**config.mk**
```make
export PLATFORM = asap7
export DESIGN_NAME = sisp_topk_sorter_flat
export DESIGN_NICKNAME = d
export VERILOG_FILES = /design/src/rtl/sisp_pkg.sv /design/src/rtl/sisp_topk_sorter_if.sv /design/src/rtl/sisp_sort_cell.sv /design/src/rtl/sisp_topk_sorter.sv /design/src/flat_wrapper.sv
export SDC_FILE = /design/constraint.sdc
export NUM_CORES = 1
export LEC_CHECK = 0
export BUFFER_PORTS_ARGS = -buffer_cell BUFx2_ASAP7_75t_R
export CORE_MARGIN = 2.5
export CORE_UTILIZATION = 30
export CORNER = TC
export DETAILED_ROUTE_END_ITERATION = 8
export HOLD_SLACK_MARGIN = 3.0
export PLACE_DENSITY_LB_ADDON = 0.08
export SETUP_SLACK_MARGIN = 5.0
export SLEW_MARGIN = 30
export SYNTH_ARGS = -nofsm -noshare
export SYNTH_HDL_FRONTEND = slang
export SYNTH_SLANG_ARGS = --single-unit
export TNS_END_PERCENT = 50
```
**constraint.sdc**
```tcl
# times in ps, capacitances in fF
create_clock -name clk -period 410 [get_ports clk]
set_clock_uncertainty 10 [all_clocks]
set_input_delay 20.5 -clock clk [delete_from_list [all_inputs] [get_ports clk]]
set_output_delay 20.5 -clock clk [all_outputs]
set_load 0.5 [all_outputs]
```
**src/rtl/sisp_pkg.sv**
```systemverilog
`default_nettype none
// ============================================================================
// Module   : sisp_pkg
// Brief    : Shared widths, FSM state type and key comparison for the
//            SISP top-K streaming sorter.
// Revision : 1.0 - initial release
// ============================================================================
package sisp_pkg;

  localparam int SISP_W     = 14;
  localparam int SISP_KEY_W = 9;
  localparam int SISP_DEPTH = 8;

  typedef enum logic [0:0] {
    FILL  = 1'b0,
    DRAIN = 1'b1
  } sisp_state_e;

  // Signed strict greater-than on the key field only; tag bits never reach here.
  function automatic logic key_gt(input logic [SISP_KEY_W-1:0] a,
                                  input logic [SISP_KEY_W-1:0] b);
    return $signed(a) > $signed(b);
  endfunction

endpackage
`default_nettype wire

```
**src/rtl/sisp_topk_sorter_if.sv**
```systemverilog
`default_nettype none
// ============================================================================
// Module   : sisp_topk_sorter_if
// Brief    : Input/output streaming handshake bundle of the top-K sorter.
//            master = traffic source/sink side, slave = sorter side.
// Revision : 1.0 - initial release
// ============================================================================
interface sisp_topk_sorter_if
  import sisp_pkg::*;
#(
  parameter int W = SISP_W
);

  logic [W-1:0] in_data;
  logic         in_valid;
  logic         in_last;
  logic         in_ready;
  logic [W-1:0] out_data;
  logic         out_valid;
  logic         out_last;
  logic         out_ready;

  modport master (
    output in_data, in_valid, in_last, out_ready,
    input  in_ready, out_data, out_valid, out_last
  );

  modport slave (
    input  in_data, in_valid, in_last, out_ready,
    output in_ready, out_data, out_valid, out_last
  );

endinterface
`default_nettype wire

```
**src/rtl/sisp_sort_cell.sv**
```systemverilog
`default_nettype none
// ============================================================================
// Module   : sisp_sort_cell
// Brief    : One slot of the insertion sorter: a word plus an empty flag.
//            Loads the new word, the word above (insert shift) or the word
//            below (drain shift), and tells the priority logic whether the
//            new word belongs at or above this slot.
// Revision : 1.0 - initial release
// ============================================================================
module sisp_sort_cell
  import sisp_pkg::*;
#(
  parameter int W     = SISP_W,
  parameter int KEY_W = SISP_KEY_W
) (
  input  wire logic         clk,
  input  wire logic         rst,
  input  wire logic [W-1:0] new_word_i,
  input  wire logic         ins_i,
  input  wire logic         fill_i,
  input  wire logic         drain_i,
  input  wire logic [W-1:0] above_word_i,
  input  wire logic         above_empty_i,
  input  wire logic [W-1:0] below_word_i,
  input  wire logic         below_empty_i,
  output logic [W-1:0]      word_o,
  output logic              empty_o,
  output logic              gt_o
);

  logic [W-1:0] word_q;
  logic         empty_q;

  // Slot storage: insert has priority over the fill shift; drain never
  // coincides with either because they belong to different FSM states.
  always_ff @(posedge clk) begin
    if (rst) begin
      word_q  <= '0;
      empty_q <= 1'b1;
    end else if (ins_i) begin
      word_q  <= new_word_i;
      empty_q <= 1'b0;
    end else if (fill_i) begin
      word_q  <= above_word_i;
      empty_q <= above_empty_i;
    end else if (drain_i) begin
      word_q  <= below_word_i;
      empty_q <= below_empty_i;
    end
  end

  assign word_o  = word_q;
  assign empty_o = empty_q;
  // Equal keys are not "greater", so later arrivals land after earlier ones.
  assign gt_o    = empty_q | key_gt(new_word_i[KEY_W-1:0], word_q[KEY_W-1:0]);

endmodule
`default_nettype wire

```
**src/rtl/sisp_topk_sorter.sv**
```systemverilog
`default_nettype none
// ============================================================================
// Module   : sisp_topk_sorter
// Brief    : Streaming insertion sorter keeping the DEPTH largest words of a
//            frame by signed key, drained in descending key order on frame end.
// Revision : 1.0 - initial release
// ============================================================================
module sisp_topk_sorter
  import sisp_pkg::*;
#(
  parameter int W     = SISP_W,
  parameter int KEY_W = SISP_KEY_W,
  parameter int DEPTH = SISP_DEPTH,
  parameter int CW    = $clog2(DEPTH + 1)
) (
  input  wire logic          clk,
  input  wire logic          rst,
  sisp_topk_sorter_if.slave  bus,
  output logic [CW-1:0]      count,
  output logic               overflow
);

  localparam int PW = (DEPTH > 1) ? $clog2(DEPTH) : 1;

  sisp_state_e     state_q;
  logic [CW-1:0]   count_q;
  logic            overflow_q;

  logic [W-1:0]    w_word [DEPTH];
  logic [DEPTH-1:0] w_empty;
  logic [DEPTH-1:0] w_gt;
  logic [DEPTH-1:0] w_ins;
  logic [DEPTH-1:0] w_fill;
  logic            w_accept;
  logic            w_pop;
  logic            w_found;
  logic [PW-1:0]   w_pos;

  assign w_accept = bus.in_valid & bus.in_ready;
  assign w_pop    = bus.out_valid & bus.out_ready;

  // Priority encoder: lowest-index slot that is empty or holds a smaller key.
  always_comb begin
    w_found = 1'b0;
    w_pos   = '0;
    for (int i = DEPTH - 1; i >= 0; i--) begin
      if (w_gt[i]) begin
        w_found = 1'b1;
        w_pos   = PW'(i);
      end
    end
  end

  // Per-slot controls: write at the insert point, shift everything below it.
  always_comb begin
    w_ins  = '0;
    w_fill = '0;
    for (int i = 0; i < DEPTH; i++) begin
      w_ins[i]  = w_accept & w_found & (PW'(i) == w_pos);
      w_fill[i] = w_accept & w_found & (PW'(i) >  w_pos);
    end
  end

  for (genvar i = 0; i < DEPTH; i++) begin : g_slot
    logic [W-1:0] w_above_word;
    logic         w_above_empty;
    logic [W-1:0] w_below_word;
    logic         w_below_empty;

    if (i == 0) begin : g_head
      assign w_above_word  = '0;
      assign w_above_empty = 1'b1;
    end else begin : g_chain_up
      assign w_above_word  = w_word[i-1];
      assign w_above_empty = w_empty[i-1];
    end

    if (i == DEPTH - 1) begin : g_tail
      assign w_below_word  = '0;
      assign w_below_empty = 1'b1;
    end else begin : g_chain_dn
      assign w_below_word  = w_word[i+1];
      assign w_below_empty = w_empty[i+1];
    end

    sisp_sort_cell #(
      .W     (W),
      .KEY_W (KEY_W)
    ) u_cell (
      .clk           (clk),
      .rst           (rst),
      .new_word_i    (bus.in_data),
      .ins_i         (w_ins[i]),
      .fill_i        (w_fill[i]),
      .drain_i       (w_pop),
      .above_word_i  (w_above_word),
      .above_empty_i (w_above_empty),
      .below_word_i  (w_below_word),
      .below_empty_i (w_below_empty),
      .word_o        (w_word[i]),
      .empty_o       (w_empty[i]),
      .gt_o          (w_gt[i])
    );
  end

  // Frame FSM with occupancy count and sticky per-frame overflow flag.
  always_ff @(posedge clk) begin
    if (rst) begin
      state_q    <= FILL;
      count_q    <= '0;
      overflow_q <= 1'b0;
    end else begin
      case (state_q)
        FILL: begin
          if (w_accept) begin
            if (count_q != CW'(DEPTH)) begin
              count_q <= count_q + 1'b1;
            end else begin
              overflow_q <= 1'b1;
            end
            if (bus.in_last) begin
              state_q <= DRAIN;
            end
          end
        end
        DRAIN: begin
          if (w_pop) begin
            count_q <= count_q - 1'b1;
            if (count_q == CW'(1)) begin
              state_q    <= FILL;
              overflow_q <= 1'b0;
            end
          end
        end
        default: state_q <= FILL;
      endcase
    end
  end

  // Outputs come straight from state; in_ready is masked while in reset.
  assign bus.in_ready  = (state_q == FILL) & ~rst;
  assign bus.out_valid = (state_q == DRAIN) & (count_q != '0);
  assign bus.out_last  = (state_q == DRAIN) & (count_q == CW'(1));
  assign bus.out_data  = w_word[0];
  assign count         = count_q;
  assign overflow      = overflow_q;

endmodule
`default_nettype wire

```
**src/flat_wrapper.sv**
```systemverilog
// flat-port wrapper written by rule: the top's interface ports become plain ports
module sisp_topk_sorter_flat import sisp_pkg::*;
#(
  parameter int W     = SISP_W,
  parameter int KEY_W = SISP_KEY_W,
  parameter int DEPTH = SISP_DEPTH,
  parameter int CW    = $clog2(DEPTH + 1)
)
  (clk, rst, count, overflow, bus_in_data, bus_in_valid, bus_in_last, bus_out_ready, bus_in_ready, bus_out_data, bus_out_valid, bus_out_last);
  sisp_topk_sorter_if #(.W(W)) bus_i ();
  input  wire logic clk;
  input  wire logic rst;
  output logic [CW-1:0] count;
  output logic overflow;
  input wire logic [$bits(bus_i.in_data)-1:0] bus_in_data;
  input wire logic [$bits(bus_i.in_valid)-1:0] bus_in_valid;
  input wire logic [$bits(bus_i.in_last)-1:0] bus_in_last;
  input wire logic [$bits(bus_i.out_ready)-1:0] bus_out_ready;
  output wire logic [$bits(bus_i.in_ready)-1:0] bus_in_ready;
  output wire logic [$bits(bus_i.out_data)-1:0] bus_out_data;
  output wire logic [$bits(bus_i.out_valid)-1:0] bus_out_valid;
  output wire logic [$bits(bus_i.out_last)-1:0] bus_out_last;
  assign bus_i.in_data = bus_in_data;
  assign bus_i.in_valid = bus_in_valid;
  assign bus_i.in_last = bus_in_last;
  assign bus_i.out_ready = bus_out_ready;
  assign bus_in_ready = bus_i.in_ready;
  assign bus_out_data = bus_i.out_data;
  assign bus_out_valid = bus_i.out_valid;
  assign bus_out_last = bus_i.out_last;
  sisp_topk_sorter #(.W(W), .KEY_W(KEY_W), .DEPTH(DEPTH), .CW(CW)) u_core (.clk(clk), .rst(rst), .bus(bus_i), .count(count), .overflow(overflow));
endmodule
```
==> results.md, run 1 <==
- Total Routed Length: 4900 um
- Fin Hold WS: 12.2 ps
- Clock power frac: 40.2%
- Post-synth top cells: DFFHQNx1 (126), AND2x2 (106), INVx1 (89)
- Detail Route Antenna Nets: 0
- Yosys top cell area share: 24.2%
- Final setup fails: 104
- Num rows: 82
- Peak supply drop: 2.72 mV
- CTS Buffer Depth: 2
- Die Wd: 27.5 um
- XOR/XNOR Fraction of Synth Area: 6.14%
- Placed Cells incl. Taps: 1517
- Largest net degree at the start of global routing: 48
- Vias per Instance: 7.84
- Max cap viols: 0
- Die Area: 756 sq um
- Crit. End Element: flip-flop
- Final Core Density: 38.0%
- DRC viols: 0
- Worst min-delay path class: input port to flip-flop
- Part of the Yosys area used for sequential elements: 24.2%
- Vias: 12600
- CP max FO: 6
- Htree depth: 4
- TritonCTS Buffers: 17
- Vias in the first global route: 11300
- Fmax: 2260 MHz
- Final std cells w/o fill: 1609
- Yosys reg bits: 126
- Routed len/inst: 3.05 um
- Synth Warn #: 1
- Synthesized-area fraction occupied by adder cells: 0.865%
- CP Launch Type: flip-flop
- Fin. Hold Viols: 0
- Status: finished with violations
- Worst-path clk slew: 13 ps
- Psw: 427 uW
- Io pins: 41
- First-pass GRT wire length: 7050 um
- WP data required: 459 ps
- Tmin final: 442 ps
- Core area: 496 sq um
- Slew Limit Fails: 0
- Fin crit share: 108%
- Pwr Total: 1480 uW
- Synth cell types: 49
- Fillers: 2489
- Synth Net Count: 1206
- Synth Instances: 1187
- Pre-CTS WS: -47.7 ps
- Async SR Flop Fraction: 0%
- Post-synthesis compound-gate area fraction: 36.8%
- Static leakage: 0.182 uW
- Internal power: 1060 uW
- Layout area overhead: 24.1%
- Starting Density: 30.6%
- Sw frac: 28.7%
- Area share of and/or/nand/nor cells after synthesis: 22.6%
- Count leader, synth: DFFHQNx1
- Violated checks: setup timing
- RSZ-0062 raised after global routing: true
- Diodes inserted: 0
- # clock sinks: 126
- Largest family of logic cells by synthesized area: compound AO/OA/AOI/OAI gates
- Comb pwr share: 30.0%
- Die Span Y: 27.5 um
- Pwr per Cell Area: 7880 mW/mm^2
- Post-synth top flop: DFFHQNx1
- CTS tree: built
- Reg power frac: 29.9%
- First drt pass iteration count: 4
- RePlAce Congestion: 0.567
- CP Class: flip-flop to flip-flop
- Total Routing Usage GR: 7.69%
- Slack of the critical path: -32.5 ps
- Grt ovf: 0
- DRT iter0 DRCs: 194
- I/O Buffers: 40
- Synth area leader: DFFHQNx1
- Slew headroom: 40.4%
- Worst-Skew Late Latency: 83 ps
- Mapped Area: 152 sq um
- Share of layout cells above drive strength 1: 50.6%
- Syn_area_per_cell: 0.128 sq um
- Final HPWL DP: 3640 um
- CTS root buffer: BUFx8
- Actual slew at the worst max-slew pin: 191 ps
- Top post-synthesis cells by area: DFFHQNx1 (24%), AND2x2 (6.1%), AO21x1 (4.9%), OA31x2 (4.3%), NAND2x1 (4.1%)
- WP data arrival: 491 ps
- Final net count: 1451
[worst paths after layout]
check	startpoint	endpoint	slack, ps	cells after the start
hold / removal	rst	u_core.g_slot[7].u_cell.empty_o$_SDFFE_PP1P_	12	5
setup reg to reg	u_core.g_slot[2].u_cell.word_o[3]$_SDFFE_PP0P_	u_core.g_slot[4].u_cell.word_o[10]$_SDFFE_PP0P_	-32	10
hold reg to reg	u_core.overflow$_SDFFE_PP0P_	u_core.overflow$_SDFFE_PP0P_	49	1
setup / recovery	u_core.g_slot[2].u_cell.word_o[3]$_SDFFE_PP0P_	u_core.g_slot[4].u_cell.word_o[10]$_SDFFE_PP0P_	-32	10
[placed cells by master, fill, tap and decap left out, types with 5 or more instances in the layout]
cell type / netlist / final
DFFHQNx1: 126 / 126
AO221x1: 34 / 34
AO22x1: 9 / 8
XNOR2x2: 11 / 11
OAI21x1: 12 / 12
AND3x1: 61 / 60
OA22x2: 17 / 17
BUFx6f: 14 / 58
AOI211x1: 35 / 35
OA222x2: 14 / 14
NOR2x1: 36 / 34
AND5x2: 3 / 5
BUFx3: 15 / 208
MAJx2: 10 / 10
BUFx16f: 0 / 16
OR2x2: 10 / 9
OA211x2: 51 / 51
OA31x2: 30 / 30
AO21x1: 85 / 81
AND4x1: 11 / 11
XOR2x1: 6 / 6
NAND2x1: 71 / 70
BUFx4f: 3 / 7
XOR2x2: 34 / 34
OA21x2: 47 / 48
AND2x2: 106 / 105
BUFx2: 79 / 67
OR3x1: 30 / 30
INVx1: 89 / 89
OR4x1: 21 / 21
AOI22x1: 12 / 12
XNOR2x1: 6 / 6
AOI221x1: 15 / 15
AOI21x1: 48 / 48
[layer usage]
metal | wire length [um] | global-route usage [%]
M6 | 0 | 0
M4 | 251 | 1.58
M3 | 2320 | 15.1
M5 | 76 | 1.69
M7 | 0 | 0
M2 | 2260 | 18.8
[cell families after synthesis]
group / after synthesis
adder cells (fa/ha/maj): 10
flip-flops: 126
AND/OR/NAND/NOR: 368
buffers and inverters: 205
AO/OA/AOI/OAI: 421
XOR/XNOR: 57
[worst max-delay path, cell delays in order (launching register included)]
cell      delay (ps)
DFFHQNx1          65
OA211x2           48
AO21x1            24
AOI21x1           19
AOI211x1          26
OR4x1             47
OR4x1             50
AOI21x1           39
NOR2x2            36
BUFx6f            31
AOI211x1          16
[per-stage QoR]
stage / setup TNS, ps / cell area [sq um]
2_1_floorplan: -1254 / 152
3_3_place_gp: -2984 / 173
3_5_place_dp: -3054 / 173
4_1_cts: -1796 / 187
5_1_grt: -3246 / 188
6_report: -2127 / 188
[layout make-up]
type	instances	area (sq um)	share of cell area, %
multi-input combinational	857	102	54.0
sequential	126	36.7	19.5
timing repair buffer	339	33.0	17.5
clock buffer	29	7.84	4.17
tap	164	4.78	2.54
inverter	91	4.01	2.13
clock inverter	3	0.277	0.147
[registers in the layout, indices dropped and copies added, names as in the netlist]
register and flops:
u_core.count 4, u_core.g_slot.u_cell.empty_o 8, u_core.g_slot.u_cell.word_o 112, u_core.overflow 1, u_core.state_q 1
[power groups by stage]
stage	registers [uW]	clock network (uW)	logic, uW
global placement	454	0	424
finish	444	596	445
CTS	444	602	441
detailed placement	454	0	423
global route	446	617	465
floorplan	456	0	309
[what timing repair did]
item,4_1_cts,5_1_grt
hold buffers,26,0
gates cloned,4,2
resized for setup,36,11
setup endpoints to repair,105,106
setup buffers,19,9
pin swaps,29,38
hold endpoints to repair,54,0
Note: power is estimated with default switching activity, not from simulation.
==> run 2, diff against run 1 <==
--- a/config.mk
+++ b/config.mk
@@ -7,12 +7,13 @@
 export LEC_CHECK = 0
 export BUFFER_PORTS_ARGS = -buffer_cell BUFx2_ASAP7_75t_R
 export CORE_MARGIN = 2.5
-export CORE_UTILIZATION = 30
+export CORE_UTILIZATION = 45
 export CORNER = TC
 export DETAILED_ROUTE_END_ITERATION = 8
 export HOLD_SLACK_MARGIN = 3.0
-export PLACE_DENSITY_LB_ADDON = 0.08
+export PLACE_DENSITY = 0.7
 export SETUP_SLACK_MARGIN = 5.0
+export SKIP_LAST_GASP = 1
 export SLEW_MARGIN = 30
 export SYNTH_ARGS = -nofsm -noshare
 export SYNTH_HDL_FRONTEND = slang
==> run 2 against run 1 <==
- the run still ends with setup timing unresolved
- non-clock buffer count fell by 39
- hold slack got worse by 7.2 ps
- sequential power about the same
- first-iteration DRC count up 15%
- count of clock-buffer cells in the layout is 4 lower
- worst setup slack got worse by 3.4 ps
- sequential share of layout area is 0.81 points higher
==> results.md, run 2 (synthesis gave the netlist of run 1 again) <==
- Status: finished with violations
- Die Wd: 23.4 um
- CTS tree: built
- Fillers: 1681
- Routed len/inst: 2.69 um
- Reg power frac: 36.0%
- CP Launch Type: flip-flop
- RSZ-0062 raised after global routing: true
- Most common cell after layout, fill and taps aside: BUFx3
- R2R cell count: 9
- Worst min-delay path class: input port to flip-flop
- CP max FO: 8
- Die Area: 546 sq um
- Comb pwr share: 34.6%
- Num rows: 67
- Layout area overhead: 19.1%
- WP data required: 464 ps
- TritonCTS Buffers: 17
- Pwr per Cell Area: 6790 mW/mm^2
- Fmax: 2240 MHz
- Reg2Reg Setup Slack: -36 ps
- I/O Buffers: 40
- Static leakage: 0.172 uW
- Grt ovf: 0
- CTS root buffer: BUFx4
- Starting Density: 45.8%
- End of the critical path: u_core.g_slot[6].u_cell.word_o[10]$_SDFFE_PP0P_
- Slew Limit Fails: 0
- Pre-CTS WS: -35.9 ps
- Slack of the critical path: -35.8 ps
- Wire length on M4: 502 um
- Worst-Skew Late Latency: 87 ps
- First drt pass iteration count: 4
- Crit path from: u_core.g_slot[7].u_cell.word_o[3]$_SDFFE_PP0P_
- DRT iter0 DRCs: 223
- Internal power: 846 uW
- WP data arrival: 499 ps
- Reg2reg start: u_core.g_slot[7].u_cell.word_o[3]$_SDFFE_PP0P_
- # clock sinks: 126
- Clock power frac: 29.4%
- Htree depth: 4
- Crit. End Element: flip-flop
- Slew headroom: 32.2%
- Max reg flops: 112
- Total Routing Usage GR: 8.90%
- Violated checks: setup timing
- Pwr Total: 1230 uW
- Final setup fails: 105
- First-pass GRT wire length: 6180 um
- Actual slew at the worst max-slew pin: 217 ps
- Total Routed Length: 4150 um
- Vias: 12900
- Fin crit share: 109%
- Fin. Hold Viols: 0
- DRC viols: 0
- Reg-to-reg endpoint: u_core.g_slot[6].u_cell.word_o[10]$_SDFFE_PP0P_
- Worst-path clk slew: 14 ps
- Most frequent cells in the layout: BUFx3 (174), DFFHQNx1 (126), AND2x2 (105), INVx1 (89), AO21x1 (83)
- Final HPWL DP: 2930 um
- Psw: 382 uW
- Io pins: 41
- Diodes inserted: 0
- Largest net degree at the start of global routing: 92
- Max cap viols: 0
- Vias per Instance: 8.36
- CP Class: flip-flop to flip-flop
- Share of layout cells above drive strength 1: 49.4%
- RePlAce Congestion: 0.576
- WL M3: 2080 um
- WL M2: 1510 um
- Sw frac: 31.1%
- Core area: 331 sq um
- Peak supply drop: 2.72 mV
- Vias in the first global route: 11400
- Tmin final: 446 ps
- Detail Route Antenna Nets: 0
- Final net count: 1414
- Die Span Y: 23.4 um
- CTS Buffer Depth: 2
run 2: cell types whose count changed in the layout (fill, tap and decap cells not counted), sizes merged:
cell	delta
BUF	-43
INV	+2
NOR3	+1
OR3	+1
run 2: what timing repair did:
| item | CTS | global route |
|---|---|---|
| setup endpoints to repair | 105 | 108 |
| pin swaps | 30 | 31 |
| setup buffers | 11 | 5 |
| endpoints found under the hold margin | 56 | 0 |
| resized for setup | 33 | 9 |
| cloned | 9 | 2 |
| hold buffers | 28 | 0 |
run 2: cell type report:
cell class	count	area [sq um]	share of cell area, %
flip-flops and latches	126	36.7	20.3
inverters	91	4.01	2.22
multi-input cells	859	102	56.5
clock inverters	5	0.394	0.218
clock buffers	25	4.17	2.31
well taps	134	3.91	2.16
repair buffers	300	29.5	16.3
run 2: per-layer routing:
metal / vias up / GRT usage [%] / share of wire, %
M6: 0 / 0 / 0
M2: 7166 / 20.6 / 36
M4: 60 / 2.25 / 12
M3: 938 / 18.6 / 50
M7: - / 0 / 0
M5: 0 / 1.30 / 1.4
M1: 4705 / - / -
run 2: power by group through the flow:
stage                     logic (uW)  clock network [uW]  registers [uW]
after CTS                        417                 362             443
after global routing             440                 374             444
after detailed placement         406                   0             453
final                            425                 361             443
after global placement           403                   0             453
after floorplan                  309                   0             456
run 2: worst min path at each step:
stage	start	to	slack, ps	depth (start not counted)
floorplan	bus_in_data[10]	u_core.g_slot[5].u_cell.word_o[10]$_SDFFE_PP0P_	17	2
global placement	bus_in_data[9]	u_core.g_slot[5].u_cell.word_o[9]$_SDFFE_PP0P_	47	3
detailed placement	bus_in_data[9]	u_core.g_slot[5].u_cell.word_o[9]$_SDFFE_PP0P_	47	3
CTS	bus_in_data[12]	u_core.g_slot[5].u_cell.word_o[12]$_SDFFE_PP0P_	4	5
global route	bus_in_data[6]	u_core.g_slot[0].u_cell.word_o[6]$_SDFFE_PP0P_	3	5
finish	bus_in_data[12]	u_core.g_slot[5].u_cell.word_o[12]$_SDFFE_PP0P_	5	5
run 2: critical path, cell delays in order (launching register included):
cell and delay, ps:
DFFHQNx1 59, XNOR2x2 42, OR5x1 46, OR3x1 32, AO32x1 42, AND2x2 29, OR5x1 54, OR3x2 54
OA22x2 34, AOI221x1 16
run 2: metrics by stage:
step	util, %	hold slack, ps	instances	setup TNS [ps]	instance area (sq um)
floorplan	-	17.2	1187	-1254	152
detailed placement	51.3	47.3	1455	-2818	170
global route	54.6	3.33	1540	-3166	181
CTS	54.2	3.55	1533	-1923	179
global placement	51.3	47.0	1455	-2524	170
finish	54.6	4.99	1540	-2557	181
==> run 3, diff against run 2 <==
==> constraint.sdc (replaced) <==
# times in ps, capacitances in fF
create_clock -name clk -period 410 [get_ports clk]
set_clock_uncertainty 10 [all_clocks]
set_input_delay 20.5 -clock clk [delete_from_list [all_inputs] [get_ports clk]]
set_output_delay 20.5 -clock clk [all_outputs]
set_load 10 [all_outputs]
==> run 3 against run 2 <==
- the flow still finishes with violations (setup timing)
- clock power up 25%
- count of clock-buffer cells in the layout did not move
- flip-flop and latch count is the same
- non-clock buffer count down 19
- fmax increased by 1.5%
- largest power group is now the clock network
- global-route usage shrank 0.18 points
- utilization fell by 0.47 points
- total power is 7.7% higher
- register-to-register slack improved by 7 ps
==> results.md, run 3 (synthesis gave the netlist of run 1 again) <==
- Most frequent cells in the layout: BUFx3 (163), DFFHQNx1 (126), AND2x2 (106), INVx1 (88), AO21x1 (83)
- Core area: 331 sq um
- I/O Buffers: 40
- # clock sinks: 126
- Die Area: 546 sq um
- Most common cell after layout, fill and taps aside: BUFx3
- Vias: 12700
- DRT iter0 DRCs: 317
- Total Routed Length: 4060 um
- Fin. Hold Viols: 0
- TritonCTS Buffers: 17
- Peak supply drop: 3.23 mV
- Final setup fails: 102
- Hold Path End: u_core.g_slot[5].u_cell.word_o[13]$_SDFFE_PP0P_
- Vias in the first global route: 11200
- Grt ovf: 0
- Actual slew at the worst max-slew pin: 114 ps
- Layout area overhead: 18.1%
- Final Core Density: 54.1%
- CP Launch Type: flip-flop
- Tmin final: 439 ps
- R2R cell count: 10
- Detail Route Antenna Nets: 0
- Reg2Reg Setup Slack: -29 ps
- WP data arrival: 504 ps
- Crit. End Element: flip-flop
- CTS root buffer: BUFx4
- Hold depth: 5
- Slack of the critical path: -29.1 ps
- Routed len/inst: 2.67 um
- RSZ-0062 raised after global routing: true
- Violated checks: setup timing
- Seq. cell area: 36.7 sq um
- Die Wd: 23.4 um
- Status: finished with violations
- Slew Limit Fails: 0
- Max cap viols: 0
- Fillers: 1621
- CTS Buffer Depth: 2
- Starting Density: 45.8%
- CP Class: flip-flop to flip-flop
- Htree depth: 4
- Final net count: 1395
- Worst-path clk slew: 17 ps
- Final HPWL DP: 2890 um
- RePlAce Congestion: 0.577
- Multi-input gate area: 102 sq um
- Largest net degree at the start of global routing: 92
- Die Span Y: 23.4 um
- CP max FO: 26
- Worst-Skew Late Latency: 86 ps
- Share of layout cells above drive strength 1: 48.6%
- Min-delay src: bus_in_data[13]
- DRC viols: 0
- Reg2reg start: u_core.g_slot[7].u_cell.word_o[2]$_SDFFE_PP0P_
- Diodes inserted: 0
- Pre-CTS WS: -33.7 ps
- Reg-to-reg endpoint: u_core.g_slot[3].u_cell.word_o[10]$_SDFFE_PP0P_
- Vias per Instance: 8.32
- Fmax: 2280 MHz
- WP data required: 474 ps
- First-pass GRT wire length: 6080 um
- Fin crit share: 107%
- First drt pass iteration count: 4
- Slew headroom: 64.5%
- Num rows: 67
- Total Routing Usage GR: 8.72%
- Io pins: 41
- Static leakage: 0.167 uW
- Max reg flops: 112
- Worst min-delay path class: input port to flip-flop
- Pwr per Cell Area: 7380 mW/mm^2
- CTS tree: built
## run 3: cell types whose count changed in the layout (fill, tap and decap cells not counted), sizes merged
cell	before	now
BUF	325	306
INV	96	98
## run 3: power breakdown
| part | leakage (uW) | switching [uW] | internal (uW) |
|---|---|---|---|
| registers | 0.0282 | 30.9 | 410 |
| clock network | 0.00877 | 174 | 276 |
| logic | 0.130 | 209 | 222 |
| total | 0.167 | 414 | 909 |
## run 3: worst max path at each step
| stage | to | slack (ps) | from |
|---|---|---|---|
| after floorplan | u_core.g_slot[4].u_cell.word_o[10]$_SDFFE_PP0P_ | -26 | u_core.g_slot[0].u_cell.word_o[3]$_SDFFE_PP0P_ |
| after global placement | u_core.g_slot[7].u_cell.word_o[9]$_SDFFE_PP0P_ | -34 | bus_in_data[3] |
| after detailed placement | u_core.g_slot[4].u_cell.word_o[4]$_SDFFE_PP0P_ | -34 | bus_in_data[3] |
| after CTS | u_core.g_slot[6].u_cell.word_o[12]$_SDFFE_PP0P_ | -26 | u_core.g_slot[7].u_cell.word_o[2]$_SDFFE_PP0P_ |
| after global routing | u_core.g_slot[5].u_cell.word_o[9]$_SDFFE_PP0P_ | -36 | u_core.g_slot[7].u_cell.word_o[2]$_SDFFE_PP0P_ |
| final | u_core.g_slot[3].u_cell.word_o[10]$_SDFFE_PP0P_ | -29 | u_core.g_slot[7].u_cell.word_o[2]$_SDFFE_PP0P_ |
## run 3: area by class of cell
type	count	area share, %
multi-input combinational	859	56.8
clock inverter	7	0.390
timing repair buffer	281	14.9
sequential	126	20.5
inverter	91	2.24
clock buffer	25	2.93
tap	134	2.18
## run 3: repair_timing
| action | 4_1_cts | 5_1_grt |
|---|---|---|
| setup endpoints to repair | 98 | 105 |
| endpoints found under the hold margin | 58 | 15 |
| hold buffers | 28 | 1 |
| gates cloned | 3 | 5 |
| pin swaps | 8 | 10 |
| resized for setup | 6 | 20 |
| setup buffers | 4 | 6 |
## run 3: routing by layer
| layer | up-vias | routed length [um] | GRT usage [%] | part of all wire [%] |
|---|---|---|---|---|
| M1 | 4666 | - | - | - |
| M2 | 7023 | 1510 | 20.4 | 37 |
| M3 | 911 | 2020 | 18.3 | 50 |
| M4 | 71 | 475 | 1.78 | 12 |
| M5 | 0 | 60 | 1.41 | 1.5 |
| M6 | 0 | 0 | 0 | 0 |
| M7 | - | 0 | 0 | 0 |
## run 3: stage by stage
step                      setup TNS, ps  power [uW]  hold WS [ps]  std cells  area, sq um
after global routing              -2715        1350          4.06       1523          179
after detailed placement          -2734         866          48.7       1443          168
final                             -1877        1320          9.54       1523          179
after floorplan                   -1345         779          17.2       1187          152
after global placement            -2501         864          47.1       1443          168
after CTS                         -1644        1310          5.82       1510          177
## run 3: worst max-delay path, cell delays in order (launching register included)
cell and delay, ps:
DFFHQNx1 64, AND2x2 29, OR5x1 53, OR3x1 31, AO32x1 40, OAI22x1 31, AND2x4 33, OA31x2 36
BUFx12f 24, OA222x2 43, AOI211x1 12
